==> src/rtl/spi_master.sv <==
// spi_master: mode-0 (CPOL=0, CPHA=0) SPI initiator.
// Sends one DATA_WIDTH-bit word MSB first and captures miso at the same time.
// Flow: IDLE -> SETUP (cs_n low, sclk idle) -> XFER (sclk toggling) -> HOLD -> IDLE.
// The cycle that ends HOLD raises cs_n, publishes rx_data and pulses done.
module spi_master #(
    parameter int DATA_WIDTH = 16,
    parameter int CLK_DIV    = 4,
    parameter int CS_SETUP   = 2,
    parameter int CS_HOLD    = 2
) (
    input  logic                  clk,
    input  logic                  rst,
    input  logic                  start,
    input  logic [DATA_WIDTH-1:0] tx_data,
    output logic                  busy,
    output logic                  done,
    output logic [DATA_WIDTH-1:0] rx_data,
    output logic                  sclk,
    output logic                  cs_n,
    output logic                  mosi,
    input  logic                  miso
);

    // SETUP and HOLD reuse one phase counter, so it is sized for the longer of the two.
    localparam int PH_MAX = (CS_SETUP > CS_HOLD) ? CS_SETUP : CS_HOLD;
    localparam int PH_W   = (PH_MAX > 1) ? $clog2(PH_MAX) : 1;
    localparam int HC_W   = (CLK_DIV > 1) ? $clog2(CLK_DIV) : 1;
    localparam int BC_W   = $clog2(DATA_WIDTH);

    localparam logic [PH_W-1:0] SETUP_LAST = PH_W'(CS_SETUP - 1);
    localparam logic [PH_W-1:0] HOLD_LAST  = PH_W'(CS_HOLD - 1);
    localparam logic [HC_W-1:0] HALF_LAST  = HC_W'(CLK_DIV - 1);
    localparam logic [BC_W-1:0] BIT_LAST   = BC_W'(DATA_WIDTH - 1);

    typedef enum logic [1:0] {
        IDLE  = 2'd0,
        SETUP = 2'd1,
        XFER  = 2'd2,
        HOLD  = 2'd3
    } state_t;

    state_t                state;
    logic [PH_W-1:0]       ph_cnt;
    logic [HC_W-1:0]       half_cnt;
    logic [BC_W-1:0]       bit_cnt;
    logic [DATA_WIDTH-1:0] tx_shift;
    logic [DATA_WIDTH-1:0] rx_shift;

    // Transfer sequencer: all SPI pins and handshake outputs are registered here.
    always_ff @(posedge clk) begin
        if (rst) begin
            state    <= IDLE;
            ph_cnt   <= '0;
            half_cnt <= '0;
            bit_cnt  <= '0;
            tx_shift <= '0;
            rx_shift <= '0;
            rx_data  <= '0;
            busy     <= 1'b0;
            done     <= 1'b0;
            sclk     <= 1'b0;
            cs_n     <= 1'b1;
            mosi     <= 1'b0;
        end else begin
            done <= 1'b0;
            case (state)
                IDLE: begin
                    // The first bit goes out with cs_n so it has the whole setup time to settle.
                    if (start) begin
                        tx_shift <= tx_data;
                        mosi     <= tx_data[DATA_WIDTH-1];
                        cs_n     <= 1'b0;
                        busy     <= 1'b1;
                        ph_cnt   <= '0;
                        state    <= SETUP;
                    end
                end
                SETUP: begin
                    if (ph_cnt == SETUP_LAST) begin
                        ph_cnt   <= '0;
                        half_cnt <= '0;
                        bit_cnt  <= '0;
                        sclk     <= 1'b0;
                        state    <= XFER;
                    end else begin
                        ph_cnt <= ph_cnt + PH_W'(1);
                    end
                end
                XFER: begin
                    if (half_cnt == HALF_LAST) begin
                        half_cnt <= '0;
                        if (!sclk) begin
                            // Rising sclk: the slave has held miso stable for a full half-period.
                            sclk     <= 1'b1;
                            rx_shift <= {rx_shift[DATA_WIDTH-2:0], miso};
                        end else begin
                            sclk <= 1'b0;
                            if (bit_cnt == BIT_LAST) begin
                                // Last falling edge: keep mosi on the final bit through HOLD.
                                bit_cnt <= '0;
                                ph_cnt  <= '0;
                                state   <= HOLD;
                            end else begin
                                bit_cnt  <= bit_cnt + BC_W'(1);
                                tx_shift <= tx_shift << 1;
                                mosi     <= tx_shift[DATA_WIDTH-2];
                            end
                        end
                    end else begin
                        half_cnt <= half_cnt + HC_W'(1);
                    end
                end
                HOLD: begin
                    if (ph_cnt == HOLD_LAST) begin
                        ph_cnt  <= '0;
                        cs_n    <= 1'b1;
                        mosi    <= 1'b0;
                        rx_data <= rx_shift;
                        done    <= 1'b1;
                        busy    <= 1'b0;
                        state   <= IDLE;
                    end else begin
                        ph_cnt <= ph_cnt + PH_W'(1);
                    end
                end
                default: state <= IDLE;
            endcase
        end
    end

endmodule

==> config.mk <==
export PLATFORM = asap7
export DESIGN_NAME = spi_master
export DESIGN_NICKNAME = d
export VERILOG_FILES = /design/src/rtl/spi_master.sv
export SDC_FILE = /design/constraint.sdc
export NUM_CORES = 1
export LEC_CHECK = 0
export BUFFER_PORTS_ARGS = -buffer_cell BUFx2_ASAP7_75t_R
export CORE_MARGIN = 1
export CORE_UTILIZATION = 40
export CORNER = WC
export CTS_CLUSTER_SIZE = 14
export DETAILED_ROUTE_END_ITERATION = 6
export HOLD_SLACK_MARGIN = 2.0
export SLEW_MARGIN = 10
export SYNTH_ARGS = -nofsm -noshare
export SYNTH_HDL_FRONTEND = slang
export SYNTH_SLANG_ARGS = --single-unit
==> constraint.sdc <==
# times in ps, capacitances in fF
create_clock -name clk -period 750 [get_ports clk]
set_clock_uncertainty 20 [all_clocks]
set_input_delay 0 -clock clk [delete_from_list [all_inputs] [get_ports clk]]
set_output_delay 0 -clock clk [all_outputs]
set_load 5 [all_outputs]
==> asap7_excerpts/config.mk <==
# Excerpt of asap7/config.mk
# A value set with ?= is a default, which the design's own settings replace.
export DONT_USE_CELLS          = *x1p*_ASAP7* *xp*_ASAP7*
export DONT_USE_CELLS          += SDF* ICG*
export PLACE_DENSITY ?= 0.60
export MIN_ROUTING_LAYER       ?= M2
export MIN_CLK_ROUTING_LAYER   ?= M4
export MAX_ROUTING_LAYER       ?= M7
==> asap7_excerpts/tech.lef <==
# Excerpt of asap7/lef/asap7_tech_1x_201209.lef
LAYER M1
  TYPE ROUTING ;
  DIRECTION VERTICAL ;
  PITCH 0.036 ;
  WIDTH 0.018 ;
END M1
LAYER M2
  TYPE ROUTING ;
  DIRECTION HORIZONTAL ;
  WIDTH 0.018 ;
  PITCH 0.045 0.036 ;
END M2
LAYER M3
  TYPE ROUTING ;
  DIRECTION VERTICAL ;
  PITCH 0.036 ;
  WIDTH 0.018 ;
END M3
LAYER M4
  TYPE ROUTING ;
  DIRECTION HORIZONTAL ;
  PITCH 0.048 ;
  WIDTH 0.024 ;
END M4
LAYER M5
  TYPE ROUTING ;
  DIRECTION VERTICAL ;
  PITCH 0.048 ;
  WIDTH 0.024 ;
END M5
LAYER M6
  TYPE ROUTING ;
  DIRECTION HORIZONTAL ;
  PITCH 0.064 ;
  WIDTH 0.032 ;
END M6
LAYER M7
  TYPE ROUTING ;
  DIRECTION VERTICAL ;
  PITCH 0.064 ;
  WIDTH 0.032 ;
  TYPE ROUTING ;
  DIRECTION VERTICAL ;
END M7
# Excerpt of asap7/lef/asap7sc7p5t_28_R_1x_220121a.lef
SITE asap7sc7p5t
  CLASS CORE ;
  SIZE 0.054 BY 0.270 ;
END asap7sc7p5t
==> asap7_excerpts/setRC.tcl <==
# Excerpt of asap7/setRC.tcl
# kohm/um and fF/um, for estimates until the routed wires are extracted.
set_layer_rc -layer M2 -resistance 4.62311E-02 -capacitance 1.84542E-01
set_layer_rc -layer M3 -resistance 3.63251E-02 -capacitance 1.53955E-01
set_layer_rc -layer M4 -resistance 2.03083E-02 -capacitance 1.89434E-01
set_layer_rc -layer M5 -resistance 1.93005E-02 -capacitance 1.71593E-01
set_layer_rc -layer M6 -resistance 1.18619E-02 -capacitance 1.76146E-01
set_layer_rc -layer M7 -resistance 1.25311E-02 -capacitance 1.47030E-01
set_wire_rc -signal -resistance 3.23151E-02 -capacitance 1.73323E-01
set_wire_rc -clock -resistance 5.13971E-02 -capacitance 1.44549E-01
==> asap7_excerpts/cells.lib <==
/* Excerpt of the cell library that the flow read, with its values unchanged. It holds, for a
   selection of cell families, the type with the most total area after synthesis of the first run.
   It also covers part of the worst setup path after layout of the first run. Delay tables are given
   for some arcs of that path, cut to the rows and columns near its slews and loads. Of an arc's
   conditions, only those that set its delay on the path are kept. The other tables are samples, cut
   to their first index points. Units and nominal conditions, the same in each file, are given once.
   Everything else is left out. */
/* asap7/lib/NLDM/asap7sc7p5t_AO_RVT_SS_nldm_211120.lib.gz */
library (asap7sc7p5t_AO_RVT_SS_nldm_211120) {
  delay_model : table_lookup;
  capacitive_load_unit (1,ff);
  leakage_power_unit : "1pW";
  time_unit : "1ps";
  voltage_unit : "1V";
  input_threshold_pct_fall : 50;
  input_threshold_pct_rise : 50;
  nom_temperature : 100;
  nom_voltage : 0.63;
  output_threshold_pct_fall : 50;
  output_threshold_pct_rise : 50;
  slew_lower_threshold_pct_fall : 10;
  slew_lower_threshold_pct_rise : 10;
  slew_upper_threshold_pct_fall : 90;
  slew_upper_threshold_pct_rise : 90;
  operating_conditions (PVT_0P63V_100C) {
    process : 1;
    temperature : 100;
    voltage : 0.63;
  }
  cell (AOI221x1_ASAP7_75t_R) {
    area : 0.20412;
    leakage_power () {
      value : 1776.63;
    }
    pin (Y) {
      direction : output;
      function : "(!A1 * !B1 * !C) + (!A1 * !B2 * !C) + (!A2 * !B1 * !C) + (!A2 * !B2 * !C)";
      max_capacitance : 46.08;
    }
    pin (A1) {
      direction : input;
      capacitance : 0.820883;
    }
    pin (A2) {
      direction : input;
      capacitance : 0.775728;
    }
    pin (B1) {
      direction : input;
      capacitance : 0.822134;
    }
    pin (B2) {
      direction : input;
      capacitance : 0.782233;
    }
    pin (C) {
      direction : input;
      capacitance : 0.816621;
    }
  }
}
/* asap7/lib/NLDM/asap7sc7p5t_INVBUF_RVT_SS_nldm_220122.lib.gz */
library (asap7sc7p5t_INVBUF_RVT_SS_nldm_211120) {
  lu_table_template (delay_template_7x7_x1) {
    variable_1 : input_net_transition;
    variable_2 : total_output_net_capacitance;
  }
  cell (BUFx2_ASAP7_75t_R) {
    area : 0.0729;
    pin (Y) {
      direction : output;
      function : "A";
      max_capacitance : 92.16;
      timing () {
        related_pin : "A";
        timing_sense : positive_unate;
        timing_type : combinational;
        cell_rise (delay_template_7x7_x1) {
          index_1 ("20, 40");
          index_2 ("1.44, 2.88");
          values ( \
            "29.897, 35.1704", \
            "36.702, 41.9959" \
          );
        }
      }
    }
    pin (A) {
      direction : input;
      capacitance : 0.5065;
    }
  }
  cell (INVx1_ASAP7_75t_R) {
    area : 0.04374;
    pin (Y) {
      direction : output;
      function : "!A";
      max_capacitance : 46.08;
      timing () {
        related_pin : "A";
        timing_sense : negative_unate;
        timing_type : combinational;
        cell_fall (delay_template_7x7_x1) {
          index_1 ("80, 160");
          index_2 ("5.76, 11.52, 23.04");
          values ( \
            "61.344, 89.3587, 144.255", \
            "84.6722, 119.795, 176.055" \
          );
        }
      }
    }
    pin (A) {
      direction : input;
      capacitance : 0.578766;
    }
  }
}
/* asap7/lib/NLDM/asap7sc7p5t_OA_RVT_SS_nldm_211120.lib.gz */
library (asap7sc7p5t_OA_RVT_SS_nldm_211120) {
  lu_table_template (delay_template_7x7_x1) {
    variable_1 : input_net_transition;
    variable_2 : total_output_net_capacitance;
  }
  power_lut_template (power_template_7x7_x1) {
    variable_1 : input_transition_time;
    variable_2 : total_output_net_capacitance;
  }
  cell (OA211x2_ASAP7_75t_R) {
    area : 0.11664;
    leakage_power () {
      value : 2244.72;
    }
    pin (Y) {
      direction : output;
      function : "(A1 * B * C) + (A2 * B * C)";
      max_capacitance : 92.16;
      timing () {
        related_pin : "B";
        timing_sense : positive_unate;
        timing_type : combinational;
        when : "(A1 * !A2 * C)";
        cell_rise (delay_template_7x7_x1) {
          index_1 ("20, 40, 80, 160");
          index_2 ("1.44, 2.88, 5.76");
          values ( \
            "42.9015, 49.4173, 60.3467", \
            "48.0849, 54.5806, 65.5004", \
            "56.939, 63.5229, 74.5486", \
            "69.511, 76.3504, 87.5727" \
          );
        }
      }
      internal_power () {
        related_pin : "C";
        when : "(!A1 * A2 * B)";
        rise_power (power_template_7x7_x1) {
          index_1 ("5, 10, 20");
          index_2 ("1.44, 2.88, 5.76");
          values ( \
            "0.144204, 0.147983, 0.153356", \
            "0.143526, 0.147316, 0.152739", \
            "0.142332, 0.146423, 0.15177" \
          );
        }
      }
    }
    pin (A1) {
      direction : input;
      capacitance : 0.452518;
    }
    pin (A2) {
      direction : input;
      capacitance : 0.481403;
    }
    pin (B) {
      direction : input;
      capacitance : 0.364942;
    }
    pin (C) {
      direction : input;
      capacitance : 0.375156;
    }
  }
}
/* asap7/lib/NLDM/asap7sc7p5t_SEQ_RVT_SS_nldm_220123.lib */
library (asap7sc7p5t_SEQ_RVT_SS_nldm_220123) {
  lu_table_template (delay_template_7x7) {
    variable_1 : input_net_transition;
    variable_2 : total_output_net_capacitance;
  }
  power_lut_template (passive_power_template_7x1) {
    variable_1 : input_transition_time;
  }
  cell (DFFHQNx1_ASAP7_75t_R) {
    area : 0.2916;
    leakage_power () {
      value : 3148.24;
    }
    pin (QN) {
      direction : output;
      function : "IQN";
      max_capacitance : 46.08;
      timing () {
        related_pin : "CLK";
        timing_sense : non_unate;
        timing_type : rising_edge;
        cell_rise (delay_template_7x7) {
          index_1 ("40, 80");
          index_2 ("2.88, 5.76, 11.52");
          values ( \
            "101.323, 122.435, 160.434", \
            "111.686, 132.8, 170.79" \
          );
        }
      }
    }
    pin (CLK) {
      direction : input;
      capacitance : 0.446638;
      internal_power () {
        when : "(!D * !QN)";
        fall_power (passive_power_template_7x1) {
          index_1 ("5, 10, 20");
          values ( \
            "0.451302, 0.449199, 0.445102" \
          );
        }
      }
    }
    pin (D) {
      direction : input;
      capacitance : 0.524726;
    }
    ff (IQN,IQNN) {
      clocked_on : "CLK";
      next_state : "!D";
    }
  }
}
/* asap7/lib/NLDM/asap7sc7p5t_SIMPLE_RVT_SS_nldm_211120.lib.gz */
library (asap7sc7p5t_SIMPLE_RVT_SS_nldm_211120) {
  lu_table_template (delay_template_7x7_x1) {
    variable_1 : input_net_transition;
    variable_2 : total_output_net_capacitance;
  }
  cell (NAND2x1_ASAP7_75t_R) {
    area : 0.08748;
    pin (Y) {
      direction : output;
      function : "(!A) + (!B)";
      max_capacitance : 46.08;
      timing () {
        related_pin : "B";
        timing_sense : negative_unate;
        timing_type : combinational;
        cell_rise (delay_template_7x7_x1) {
          index_1 ("80, 160");
          index_2 ("0.72, 1.44");
          values ( \
            "30.7731, 39.3122", \
            "41.2719, 53.0757" \
          );
        }
      }
    }
    pin (A) {
      direction : input;
      capacitance : 0.924899;
    }
    pin (B) {
      direction : input;
      capacitance : 0.924444;
    }
  }
  cell (OR5x1_ASAP7_75t_R) {
    area : 0.11664;
    pin (Y) {
      direction : output;
      function : "(A) + (B) + (C) + (D) + (E)";
      max_capacitance : 46.08;
      timing () {
        related_pin : "B";
        timing_sense : positive_unate;
        timing_type : combinational;
        cell_fall (delay_template_7x7_x1) {
          index_1 ("40, 80, 160");
          index_2 ("0.72, 1.44");
          values ( \
            "69.7528, 76.8357", \
            "77.7018, 84.7961", \
            "89.0034, 96.3263" \
          );
        }
      }
    }
    pin (A) {
      direction : input;
      capacitance : 0.483058;
    }
    pin (B) {
      direction : input;
      capacitance : 0.434739;
    }
    pin (C) {
      direction : input;
      capacitance : 0.433194;
    }
    pin (D) {
      direction : input;
      capacitance : 0.434474;
    }
    pin (E) {
      direction : input;
      capacitance : 0.47167;
    }
  }
}
Word-level counts from Yosys, hierarchy flattened
Index checks and enable logic that the tools add are counted.

Bits in registers: 61. Output and inout port bits: 21. Input bits: 20. Word-level logic and storage cells: 85.

Multiplexer cells: 39. Add/sub/neg operators: 3. Reduce and logical (&&, ||, !) cells: 17. Bitwise gates (word level): 2. Equality and inequality tests: 12.

Operator list (number): $mux W15 (4); $pmux W15 S2 (1); $mux W4 (4); $mux W1 (15); $mux W2 (7); $ne A2 B2 Y1 const B (7); $reduce_and A6 Y1 (2); $reduce_and A3 Y1 (3); $pmux W2 S4 (1); $pmux W4 S2 (1); $reduce_and A4 Y1 (2); $eq A2 B2 Y1 const B (3); $pmux W1 S2 (3); $pmux W1 S3 (2); $reduce_bool A2 Y1 (3); $reduce_and A5 Y1 (1); $add A4 B1 Y4 const B (1); $eq A4 B4 Y1 const B (1); $pmux W2 S2 (1); $reduce_and A2 Y1 (2); $reduce_or A2 Y1 (2); $reduce_bool A3 Y1 (1); $add A2 B1 Y2 const B (1); $eq A2 B1 Y1 const B (1); other kinds (3) (4).

Depth between registers and ports, before layout
Gate-level depths: netlist of the first run.

Depth after elaboration: 5. Gate-level depth with buffers: 7. Depth with buffers taken out: 4.

Worst setup path after synthesis of the first run
Ideal clock, no wire load.

Kind: register to register. Start point: register sclk. End point: register rx_shift[11]. Period minus slack after synthesis: 404.8 ps. Stages on the path, launching flop included: 8. Slack: 345.2 ps. Library setup time: 26.8 ps. Arrival: 357.9 ps. Path through: DFFHQNx1 -> INVx4 -> OR5x1 -> BUFx6f -> BUFx12f -> NAND2x1 -> OA211x2 -> BUFx6f.

Word-level cells in the longest chain between the ends: 2.

RTL lines: start: declaration (line 18) `output logic sclk,`; start signal: assignment (line 61) `sclk <= 1'b0;`; start signal: assignment (line 83) `sclk <= 1'b0;`; start signal: assignment (line 94) `sclk <= 1'b1;`; $not A1 Y1 (no line); $reduce_and A3 Y1 (no line); end signal: assignment (line 95) `rx_shift <= {rx_shift[DATA_WIDTH-2:0], miso};`; end: declaration (line 47) `logic [DATA_WIDTH-1:0] rx_shift;`.

Every way passes these cells. A chain may end at the register's enable or synchronous reset.

Worst setup path after layout of the first run
Start point: register state[0]. End point: register rx_shift[0].

Word-level cells in the longest chain between the ends: 2.

RTL lines: start: declaration (line 42) `state_t state;`; start signal: assignment (line 52) `state <= IDLE;`; start signal: assignment (line 75) `state <= SETUP;`; start signal: assignment (line 84) `state <= XFER;`; $eq A2 B2 Y1 (line 66) `case (state)`; $reduce_and A3 Y1 (no line).

Every way passes these cells.

Use of the excerpt's cells after synthesis of the first run
Instances and area: DFFHQNx1 (number 61, area of all instances 17.788 um^2); OA211x2 (number 33, area of all instances 3.849 um^2); AOI221x1 (number 15, area of all instances 3.062 um^2); INVx1 (number 61, area of all instances 2.668 um^2); NAND2x1 (number 19, area of all instances 1.662 um^2); BUFx2 (number 13, area of all instances 0.948 um^2); OR5x1 (number 1, area of all instances 0.117 um^2); other types (24) (number 110, area of all instances 13.312 um^2); total (number 313, area of all instances 43.405 um^2).

Cell delays on the worst setup path of the routed design of the first run
Loads are pin plus wire capacitance. Wire resistance can move a delay away from a plain table lookup.

Kind: register to register. Launch clock arrival: 92.9 ps.

Arcs: DFFHQNx1 (timing arc CLK->QN, edge in and out rise->rise, input wire delay 0.0 ps, input slew 52.5 ps, fanout 12, load capacitance 8.04 fF, arc delay 140.4 ps, arrival at the output 233.3 ps); INVx1 (timing arc A->Y, edge in and out rise->fall, input wire delay 0.7 ps, input slew 132.7 ps, fanout 10, load capacitance 6.82 fF, arc delay 82.3 ps, arrival at the output 316.3 ps); OR5x1 (timing arc B->Y, edge in and out fall->fall, input wire delay 0.1 ps, input slew 98.2 ps, fanout 1, load capacitance 0.52 fF, arc delay 78.3 ps, arrival at the output 394.7 ps); BUFx2 (timing arc A->Y, edge in and out fall->fall, input wire delay 0.0 ps, input slew 25.4 ps, fanout 33, load capacitance 26.68 fF, arc delay 92.7 ps, arrival at the output 487.4 ps); NAND2x1 (timing arc B->Y, edge in and out fall->rise, input wire delay 11.6 ps, input slew 157.3 ps, fanout 1, load capacitance 0.42 fF, arc delay 36.0 ps, arrival at the output 535.0 ps); OA211x2 (timing arc B->Y, edge in and out rise->rise, input wire delay 0.0 ps, input slew 42.0 ps, fanout 1, load capacitance 0.65 fF, arc delay 44.9 ps, arrival at the output 579.9 ps); BUFx2 (timing arc A->Y, edge in and out rise->rise, input wire delay 0.1 ps, input slew 23.5 ps, fanout 1, load capacitance 0.66 fF, arc delay 28.2 ps, arrival at the output 608.2 ps).

Arrival: 608.3 ps. Data required time: 806.9 ps. Slack: 198.6 ps.

==> out/qor.yml, run 1 <==
run_status:
  outcome: "finished, final reports clean"
floorplan:
  fp-row-count: 38
  die_h_microns: 12.4
  coreArea_sq_um: 106
  initial_core_util_pct: 40.8
  die_w_microns: 12.4
  die-area_sq_um: 154
  io_pins: 41
sta:
  hold_violations: 0
  fmax_ghz: 1.81
  min_period_ps: 551
  relSlewSlack_pct: 28.8
  tightest_slew_ps: 228
  rsz0062_at_grt: "no"
  period_share_pct: 73.5
  finalSetupViolCount: 0
  setup_tns_ps: 0
  timing.hold.ws_ps: 16.2
  drv_slew: 0
yosys:
  ys.flop_type: "DFFHQNx1"
  synth.distinct_cells: 31
  ys_seq_area_share_pct: 41.0
  ys_seq_elements: 61
  syn-num-nets: 333
  syn_area_per_cell_sq_um: 0.139
  synthCells: 313
  async_reset_ff_share_pct: 0
  syn_area_sq_um: 43.4
  yosysWarnings: 1
clocking:
  clk_pin_slew_ps: 53
  numClockSinks: 61
  cts_max_path_buffers: 2
  h-tree-depth: 3
  cts-root-buf: "BUFx2"
  insertion_delay_ps: 96
  numCtsBuffers: 9
  cts_tree: "done"
  postCtsSetupBuffers: 0
  cts_resized: 0
  postCtsHoldBufs: 73
setup_path:
  critPathKind: "reg -> reg"
  rr_worst_depth: 6
  cp.arrival_ps: 608
  crit_path_end_kind: "flop"
  startpoint_type: "flop"
  critPathMaxFanout: 33
  required_ps: 807
drt:
  postRouteAntennaNets: 0
  drtIter0Drc: 114
  wl_per_cell_microns: 1.47
  num_vias: 2908
  post-route-drc-count: 0
  drt-vias-per-instance: 6.07
  wl_microns: 703
  dr.pass1.iters: 3
power_and_ir_drop:
  powerDensity_nw_per_um2: 3380
  power_leakage_nw: 629
  ir_drop_mv: 1.99
place:
  port-buffer-count: 40
  placed_cell_area_sq_um: 43.5
  gp_congestion: 0.498
  place_hpwl_microns: 433
cells_and_area:
  num-nets-final: 418
  stdcell_area_sq_um: 51.0
  n_antenna_cell: 0
  drive_above_1_share_pct: 45.2
  final_common_cell: "BUFx2"
  seqCellArea_sq_um: 17.8
  multi_input_area_sq_um: 17.4
  area_growth_pct: 17.4
  fillers: 537
  final_cell_mix: "126 x BUFx2, 61 x INVx1, 61 x DFFHQNx1, 33 x OA211x2, 19 x NAND2x1"
flow_run:
  maxCapViolations: 0
global_route:
  grt_max_degree: 34
  grt_pass1_vias: 2853
  overflow: 0
  grt_usage_pct: 5.95
  grt_pass1_wl_microns: 1200
worst_hold_path:
  whs_path_depth: 6
  hold_class: "in -> reg"
==> cells by family after synthesis <==
family	Yosys count	share of synthesized area (%)
AOI/OAI and AO/OA	87	27.6
xor gates and xnor gates	1	0.369
buffers and inverters	106	18.9
DFF	61	41.0
and+or+nand+nor	58	12.2
==> cell usage after synthesis (4+ instances only) <==
library cell	instances	share of area, %
OR3x1	18	3.6
OA211x2	33	8.9
OA21x2	5	1.2
NAND2x1	19	3.8
AO32x1	5	1.3
BUFx12f	4	2.4
BUFx6f	19	6.4
INVx1	61	6.1
BUFx2	13	2.2
BUFx3	7	1.4
OAI22x1	16	5.4
AOI221x1	15	7.1
DFFHQNx1	61	41
AO21x1	4	0.81
NOR2x1	4	0.81
AND3x1	5	1.0
==> critical path, cell delays in order, from the launching register on <==
cell	delay, ps
DFFHQNx1	140
INVx1	82
OR5x1	78
BUFx2	93
NAND2x1	36
OA211x2	45
BUFx2	28
==> sequential cells by signal (all words and copies together), names as in the netlist, 2 cells and up <==
register and count:
bit_cnt 4, half_cnt 2, rx_data 16, rx_shift 16
state 2, tx_shift 15
==> report_power, final <==
part | internal, mW | total, mW | switching, mW
sequential | 0.0790 | 0.0817 | 0.00248
clock | 0.0389 | 0.0700 | 0.0310
combinational | 0.0105 | 0.0208 | 0.00981
==> through the flow <==
| stage | util (%) | setup slack, ps | std cells | total power, mW |
|---|---|---|---|---|
| 6_report | 47.9 | 199 | 479 | 0.172 |
| 3_5_place_dp | 40.9 | 236 | 390 | 0.0998 |
| 5_1_grt | 47.9 | 178 | 479 | 0.177 |
| 3_3_place_gp | 40.9 | 245 | 390 | 0.0998 |
| 4_1_cts | 47.9 | 205 | 479 | 0.173 |
| 2_1_floorplan | - | 345 | 313 | 0.0983 |
==> layout make-up <==
type | count | area share, %
inverter | 63 | 5.52
sequential | 61 | 34.9
tap | 76 | 4.35
multi-input combinational | 146 | 34.2
clock buffer | 13 | 3.63
timing repair buffer | 117 | 16.7
clock inverter | 3 | 0.658
==> routing by layer <==
layer  share of wire (%)  wire length, microns  global-route usage [%]
M7                     0                     0                       0
M4                   7.4                    52                    2.68
M5                   2.6                    18                    1.61
M3                    49                   342                    12.4
M6                     0                     0                       0
M2                    41                   289                    12.3
==> path summary, 6_finish.rpt <==
path | start | end | slack (ps)
max | state[0]$_SDFFE_PP0P_ | rx_shift[0]$_SDFFE_PP0P_ | 199
min | tx_data[0] | tx_shift[0]$_SDFFE_PP0P_ | 16
max reg2reg | state[0]$_SDFFE_PP0P_ | rx_shift[0]$_SDFFE_PP0P_ | 199
min reg2reg | rx_data[15]$_SDFFE_PP0P_ | rx_data[15]$_SDFFE_PP0P_ | 56
No activity file was read; power rests on OpenSTA's default activity.
==> run 2: changes to the inputs <==
==> constraint.sdc (replaced) <==
# times in ps, capacitances in fF
create_clock -name clk -period 520 [get_ports clk]
set_clock_uncertainty 20 [all_clocks]
set_input_delay 0 -clock clk [delete_from_list [all_inputs] [get_ports clk]]
set_output_delay 0 -clock clk [all_outputs]
set_load 5 [all_outputs]
==> run 2 against run 1 <==
Die area stayed put. Power is 33% higher. Flip-flop and latch count stayed put. Via count is 0.55% higher. Combinational power is 44% higher. Clock power is 17% higher. Clock-buffer cell count is 1 lower. Sequential power is 44% higher. First-iteration DRC count is 30% lower. Critical endpoint is now tx_shift[0]$_SDFFE_PP0P_. Largest cell class unchanged. Largest power group unchanged.
==> out/qor.yml, run 2 (synthesis gave the netlist of run 1 again) <==
clocking:
  cts_max_path_buffers: 2
  cts_tree: "done"
  numCtsBuffers: 9
  cts-root-buf: "BUFx2"
  clk_pin_slew_ps: 54
  cts_resized: 0
  insertion_delay_ps: 97
  numClockSinks: 61
  h-tree-depth: 3
cells_and_area:
  drive_above_1_share_pct: 45.4
  fillers: 540
  final_common_cell: "BUFx2"
  n_antenna_cell: 0
  stdcell_area_sq_um: 50.8
  reg_top3: "rx_data: 16 flops, rx_shift: 16 flops, tx_shift: 15 flops"
  final_cell_mix: "127 x BUFx2, 61 x INVx1, 61 x DFFHQNx1, 33 x OA211x2, 19 x NAND2x1"
  area_growth_pct: 17.1
  num-nets-final: 420
drt:
  num_vias: 2924
  wl_per_cell_microns: 1.52
  drtIter0Drc: 80
  drt-vias-per-instance: 6.08
  postRouteAntennaNets: 0
  post-route-drc-count: 0
  dr.pass1.iters: 2
  wl_microns: 730
floorplan:
  die_w_microns: 12.4
  fp-row-count: 38
  io_pins: 41
  die-area_sq_um: 154
  die_h_microns: 12.4
  initial_core_util_pct: 40.8
  coreArea_sq_um: 106
global_route:
  use_m4_pct: 2.42
  grt_pass1_wl_microns: 1210
  grt.busiest_layer: "M2"
  grtUsagem3_pct: 12.3
  m2_usage_pct: 12.5
  grt_usage_pct: 6.02
  grt_pass1_vias: 2883
  grt_max_degree: 34
  overflow: 0
setup_path:
  crit_chain: "INVx2, OA21x2, NAND2x2, AO32x1, BUFx2"
  max_stage_delay_ps: 149
  critPathKind: "reg -> reg"
  cp_top_family: "flip-flops"
  critPathMaxFanout: 18
  cp.arrival_ps: 541
  worstSetupPathDepth: 5
  crit_buf_inv: 2
  required_ps: 575
  rr_worst_depth: 5
  startpoint_type: "flop"
  crit_path_end_kind: "flop"
  slowest_stage: "DFFHQNx1"
place:
  port-buffer-count: 40
  gp_congestion: 0.500
  place_hpwl_microns: 442
  placed_cell_area_sq_um: 43.7
run_status:
  outcome: "finished, final reports clean"
sta:
  setup_tns_ps: 0
  relSlewSlack_pct: 43.3
  fmax_ghz: 2.06
  tightest_slew_ps: 181
  hold_violations: 0
  finalSetupViolCount: 0
  period_share_pct: 93.3
  min_period_ps: 485
  rsz0062_at_grt: "no"
  drv_slew: 0
power_and_ir_drop:
  p_total_mw: 0.229
  power_leakage_nw: 620
  powerDensity_nw_per_um2: 4510
  ir_drop_mv: 1.83
flow_run:
  maxCapViolations: 0
worst_hold_path:
  hold_class: "in -> reg"
  whs_path_depth: 6
-- run 2: cell types whose count changed in the layout (fill, tap and decap cells not counted) --
cell	before	now
INVx5	1	3
INVx6	2	0
BUFx4f	1	0
BUFx10	1	3
BUFx2	126	127
BUFx24	2	0
CKINVDCx5p33	0	1
BUFx3	0	1
-- run 2: layer usage --
metal  part of all wire [%]  wire length (microns)  vias up
M1                        -                      -     1227
M2                       40                    289     1567
M3                       49                    361       99
M4                      7.0                     51       31
M5                      3.7                     27        0
M6                        0                      0        0
M7                        0                      0        -
-- run 2: worst paths after layout --
path                             from                       end  slack [ps]
max             state[1]$_SDFFE_PP0P_  tx_shift[0]$_SDFFE_PP0P_          35
min                             start  tx_shift[0]$_SDFFE_PP0P_          15
max reg2reg     state[1]$_SDFFE_PP0P_  tx_shift[0]$_SDFFE_PP0P_          35
min reg2reg  rx_data[14]$_SDFFE_PP0P_  rx_data[14]$_SDFFE_PP0P_          57
-- run 2: worst register-to-register path, delay by kind of cell, from the launching register on --
| kind | cells | stage delay (ps) |
|---|---|---|
| flip-flops | 1 | 149 |
| AO/OA/AOI/OAI | 2 | 130 |
| AND/OR/NAND/NOR | 1 | 86 |
| buffers and inverters | 2 | 81 |
-- run 2: stage by stage --
stage | instances | hold WS, ps | worst slack [ps] | utilization [%]
after floorplan | 313 | 16.7 | 115 | -
after global placement | 393 | 19.1 | 82.5 | 41.1
after detailed placement | 393 | 19.5 | 76.6 | 41.1
after CTS | 480 | 2.61 | 43.0 | 47.7
after global routing | 481 | 9.32 | 24.5 | 47.8
final | 481 | 14.9 | 34.7 | 47.8
-- run 2: area by class of cell --
class	count	area (sq um)	share of cell area, %
sequential	61	17.8	35.0
multi-input combinational	146	17.4	34.3
timing repair buffer	119	8.69	17.1
inverter	63	2.81	5.53
tap	76	2.22	4.36
clock buffer	12	1.27	2.49
clock inverter	4	0.627	1.23
-- run 2: power by group --
| part | internal (mW) | switching (mW) | leakage (nW) | total (mW) |
|---|---|---|---|---|
| combinational | 0.0152 | 0.0144 | 432 | 0.0300 |
| clock | 0.0369 | 0.0447 | 28.4 | 0.0816 |
| sequential | 0.114 | 0.00346 | 159 | 0.118 |
| total | 0.166 | 0.0625 | 620 | 0.229 |
-- run 2: what timing repair did --
| action | in CTS | in global routing |
|---|---|---|
| hold buffers | 71 | 1 |
| setup buffers | 0 | 0 |
| endpoints found under the hold margin | 25 | 1 |
==> run 3: changes to the inputs <==
--- a/config.mk
+++ b/config.mk
@@ -5,7 +5,7 @@
 export SDC_FILE = /design/constraint.sdc
 export NUM_CORES = 1
 export LEC_CHECK = 0
-export BUFFER_PORTS_ARGS = -buffer_cell BUFx2_ASAP7_75t_R
+export BUFFER_PORTS_ARGS = -buffer_cell BUFx3_ASAP7_75t_R
 export CORE_MARGIN = 1
 export CORE_UTILIZATION = 40
 export CORNER = WC
==> run 3 against run 2 <==
Combinational power shrank 6%. Critical path depth grew 1. Sequential power is essentially flat. Worst hold slack lost 4.2 ps. Via count shrank 0.27%. Register-to-register slack gained 6 ps. Utilization shrank 0.48 points. Clock-buffer cell count is the same. Largest power group unchanged.
==> out/qor.yml, run 3 (synthesis gave the netlist of run 1 again) <==
drt:
  wl_per_cell_microns: 1.57
  dr_wl_m4_microns: 63
  drtIter0Drc: 72
  post-route-drc-count: 0
  postRouteAntennaNets: 0
  drt-vias-per-instance: 6.24
  wl_microns: 732
  route.m3.wl_microns: 365
  num_vias: 2916
  top_layer: "M5"
  wl_m2_microns: 276
  dr.pass1.iters: 2
setup_path:
  slowest_stage: "DFFHQNx1"
  critPathKind: "reg -> reg"
  startpoint_type: "flop"
  r2r_slack_ps: 41
  cp.arrival_ps: 535
  crit_end: "rx_shift[0]$_SDFFE_PP0P_"
  max_stage_delay_ps: 143
  crit_path_end_kind: "flop"
  crit_buf_inv: 3
  worstSetupPathDepth: 6
  required_ps: 576
  cp_top_family: "buffers and inverters"
  rr_endpoint: "rx_shift[0]$_SDFFE_PP0P_"
  crit_chain: "INVx1, OR5x1, BUFx3, NAND2x1, OA211x2, BUFx2"
  r2r_start: "state[0]$_SDFFE_PP0P_"
  cp-startpoint: "state[0]$_SDFFE_PP0P_"
  critPathMaxFanout: 33
  rr_worst_depth: 6
cells_and_area:
  stdcell_area_sq_um: 50.3
  final_common_cell: "BUFx2"
  drive_above_1_share_pct: 43.5
  num-nets-final: 406
  final_util_pct: 47.3
  n_antenna_cell: 0
  area_growth_pct: 16.0
  final_cell_mix: "73 x BUFx2, 61 x INVx1, 61 x DFFHQNx1, 41 x BUFx3, 33 x OA211x2"
  reg_top3: "rx_data: 16 flops, rx_shift: 16 flops, tx_shift: 15 flops"
global_route:
  grt_pass1_wl_microns: 1240
  overflow: 0
  grt_max_degree: 34
  grt_pass1_vias: 2886
  grt_usage_pct: 6.15
place:
  port-buffer-count: 40
  gp_congestion: 0.500
  place_hpwl_microns: 444
  placed_cell_area_sq_um: 44.1
worst_hold_path:
  hold_class: "in -> reg"
clocking:
  cts_max_path_buffers: 2
  numCtsBuffers: 9
  cts-root-buf: "BUFx2"
  h-tree-depth: 3
  cts_resized: 0
  cts_tree: "done"
  insertion_delay_ps: 98
  postCtsSetupBuffers: 0
  postCtsHoldBufs: 60
  clk_pin_slew_ps: 53
  numClockSinks: 61
floorplan:
  fp-row-count: 38
  coreArea_sq_um: 106
  die_h_microns: 12.4
  die_w_microns: 12.4
  initial_core_util_pct: 40.8
  io_pins: 41
  die-area_sq_um: 154
flow_run:
  maxCapViolations: 0
power_and_ir_drop:
  powerDensity_nw_per_um2: 4460
  ir_drop_mv: 1.58
  power_leakage_nw: 630
sta:
  relSlewSlack_pct: 32.9
  rsz0062_at_grt: "no"
  period_share_pct: 92.1
  min_period_ps: 479
  setup_tns_ps: 0
  hold_violations: 0
  fmax_ghz: 2.09
  tightest_slew_ps: 215
  drv_slew: 0
  finalSetupViolCount: 0
run_status:
  outcome: "finished, final reports clean"
## run 3: per-layer routing
| metal | global-route usage, % | up-vias |
|---|---|---|
| M7 | 0 | - |
| M5 | 1.85 | 0 |
| M3 | 12.7 | 131 |
| M1 | - | 1199 |
| M4 | 2.63 | 32 |
| M2 | 12.8 | 1554 |
| M6 | 0 | 0 |
## run 3: worst min-delay path, stage by stage
cell and delay, ps:
BUFx2 23, BUFx2 27, BUFx3 25, BUFx2 26
AO32x1 28, BUFx2 27
## run 3: worst min-delay path by stage
stage	start	to	slack [ps]	depth (start not counted)
global route	tx_data[0]	tx_shift[0]$_SDFFE_PP0P_	4	6
CTS	tx_data[0]	tx_shift[0]$_SDFFE_PP0P_	6	6
global placement	tx_data[0]	tx_shift[0]$_SDFFE_PP0P_	16	2
finish	tx_data[0]	tx_shift[0]$_SDFFE_PP0P_	11	6
floorplan	tx_data[0]	tx_shift[0]$_SDFFE_PP0P_	17	2
detailed placement	tx_data[0]	tx_shift[0]$_SDFFE_PP0P_	17	2
## run 3: through the flow
stage / setup WS [ps] / instances / total power, mW / hold WS (ps)
2_1_floorplan: 115 / 313 / 0.142 / 16.7
3_3_place_gp: 81.1 / 391 / 0.145 / 16.4
3_5_place_dp: 77.5 / 391 / 0.145 / 16.6
4_1_cts: 50.2 / 467 / 0.225 / 5.54
5_1_grt: 31.1 / 467 / 0.231 / 4.16
6_report: 40.9 / 467 / 0.225 / 10.8
## run 3: where the power goes
| part | switching (mW) | total [mW] | internal (mW) |
|---|---|---|---|
| clock | 0.0451 | 0.0786 | 0.0334 |
| combinational | 0.0138 | 0.0283 | 0.0141 |
| sequential | 0.00350 | 0.118 | 0.114 |
| total | 0.0625 | 0.225 | 0.162 |
## run 3: final cells by class
type                            count  area [sq um]
Inverter                           63          2.81
Clock buffer                       12          1.18
Timing Repair Buffer              105          8.25
Tap cell                           76          2.22
Fill cell                         520          56.0
Sequential cell                    61          17.8
Multi-Input combinational cell    146          17.4
Clock inverter                      4         0.642
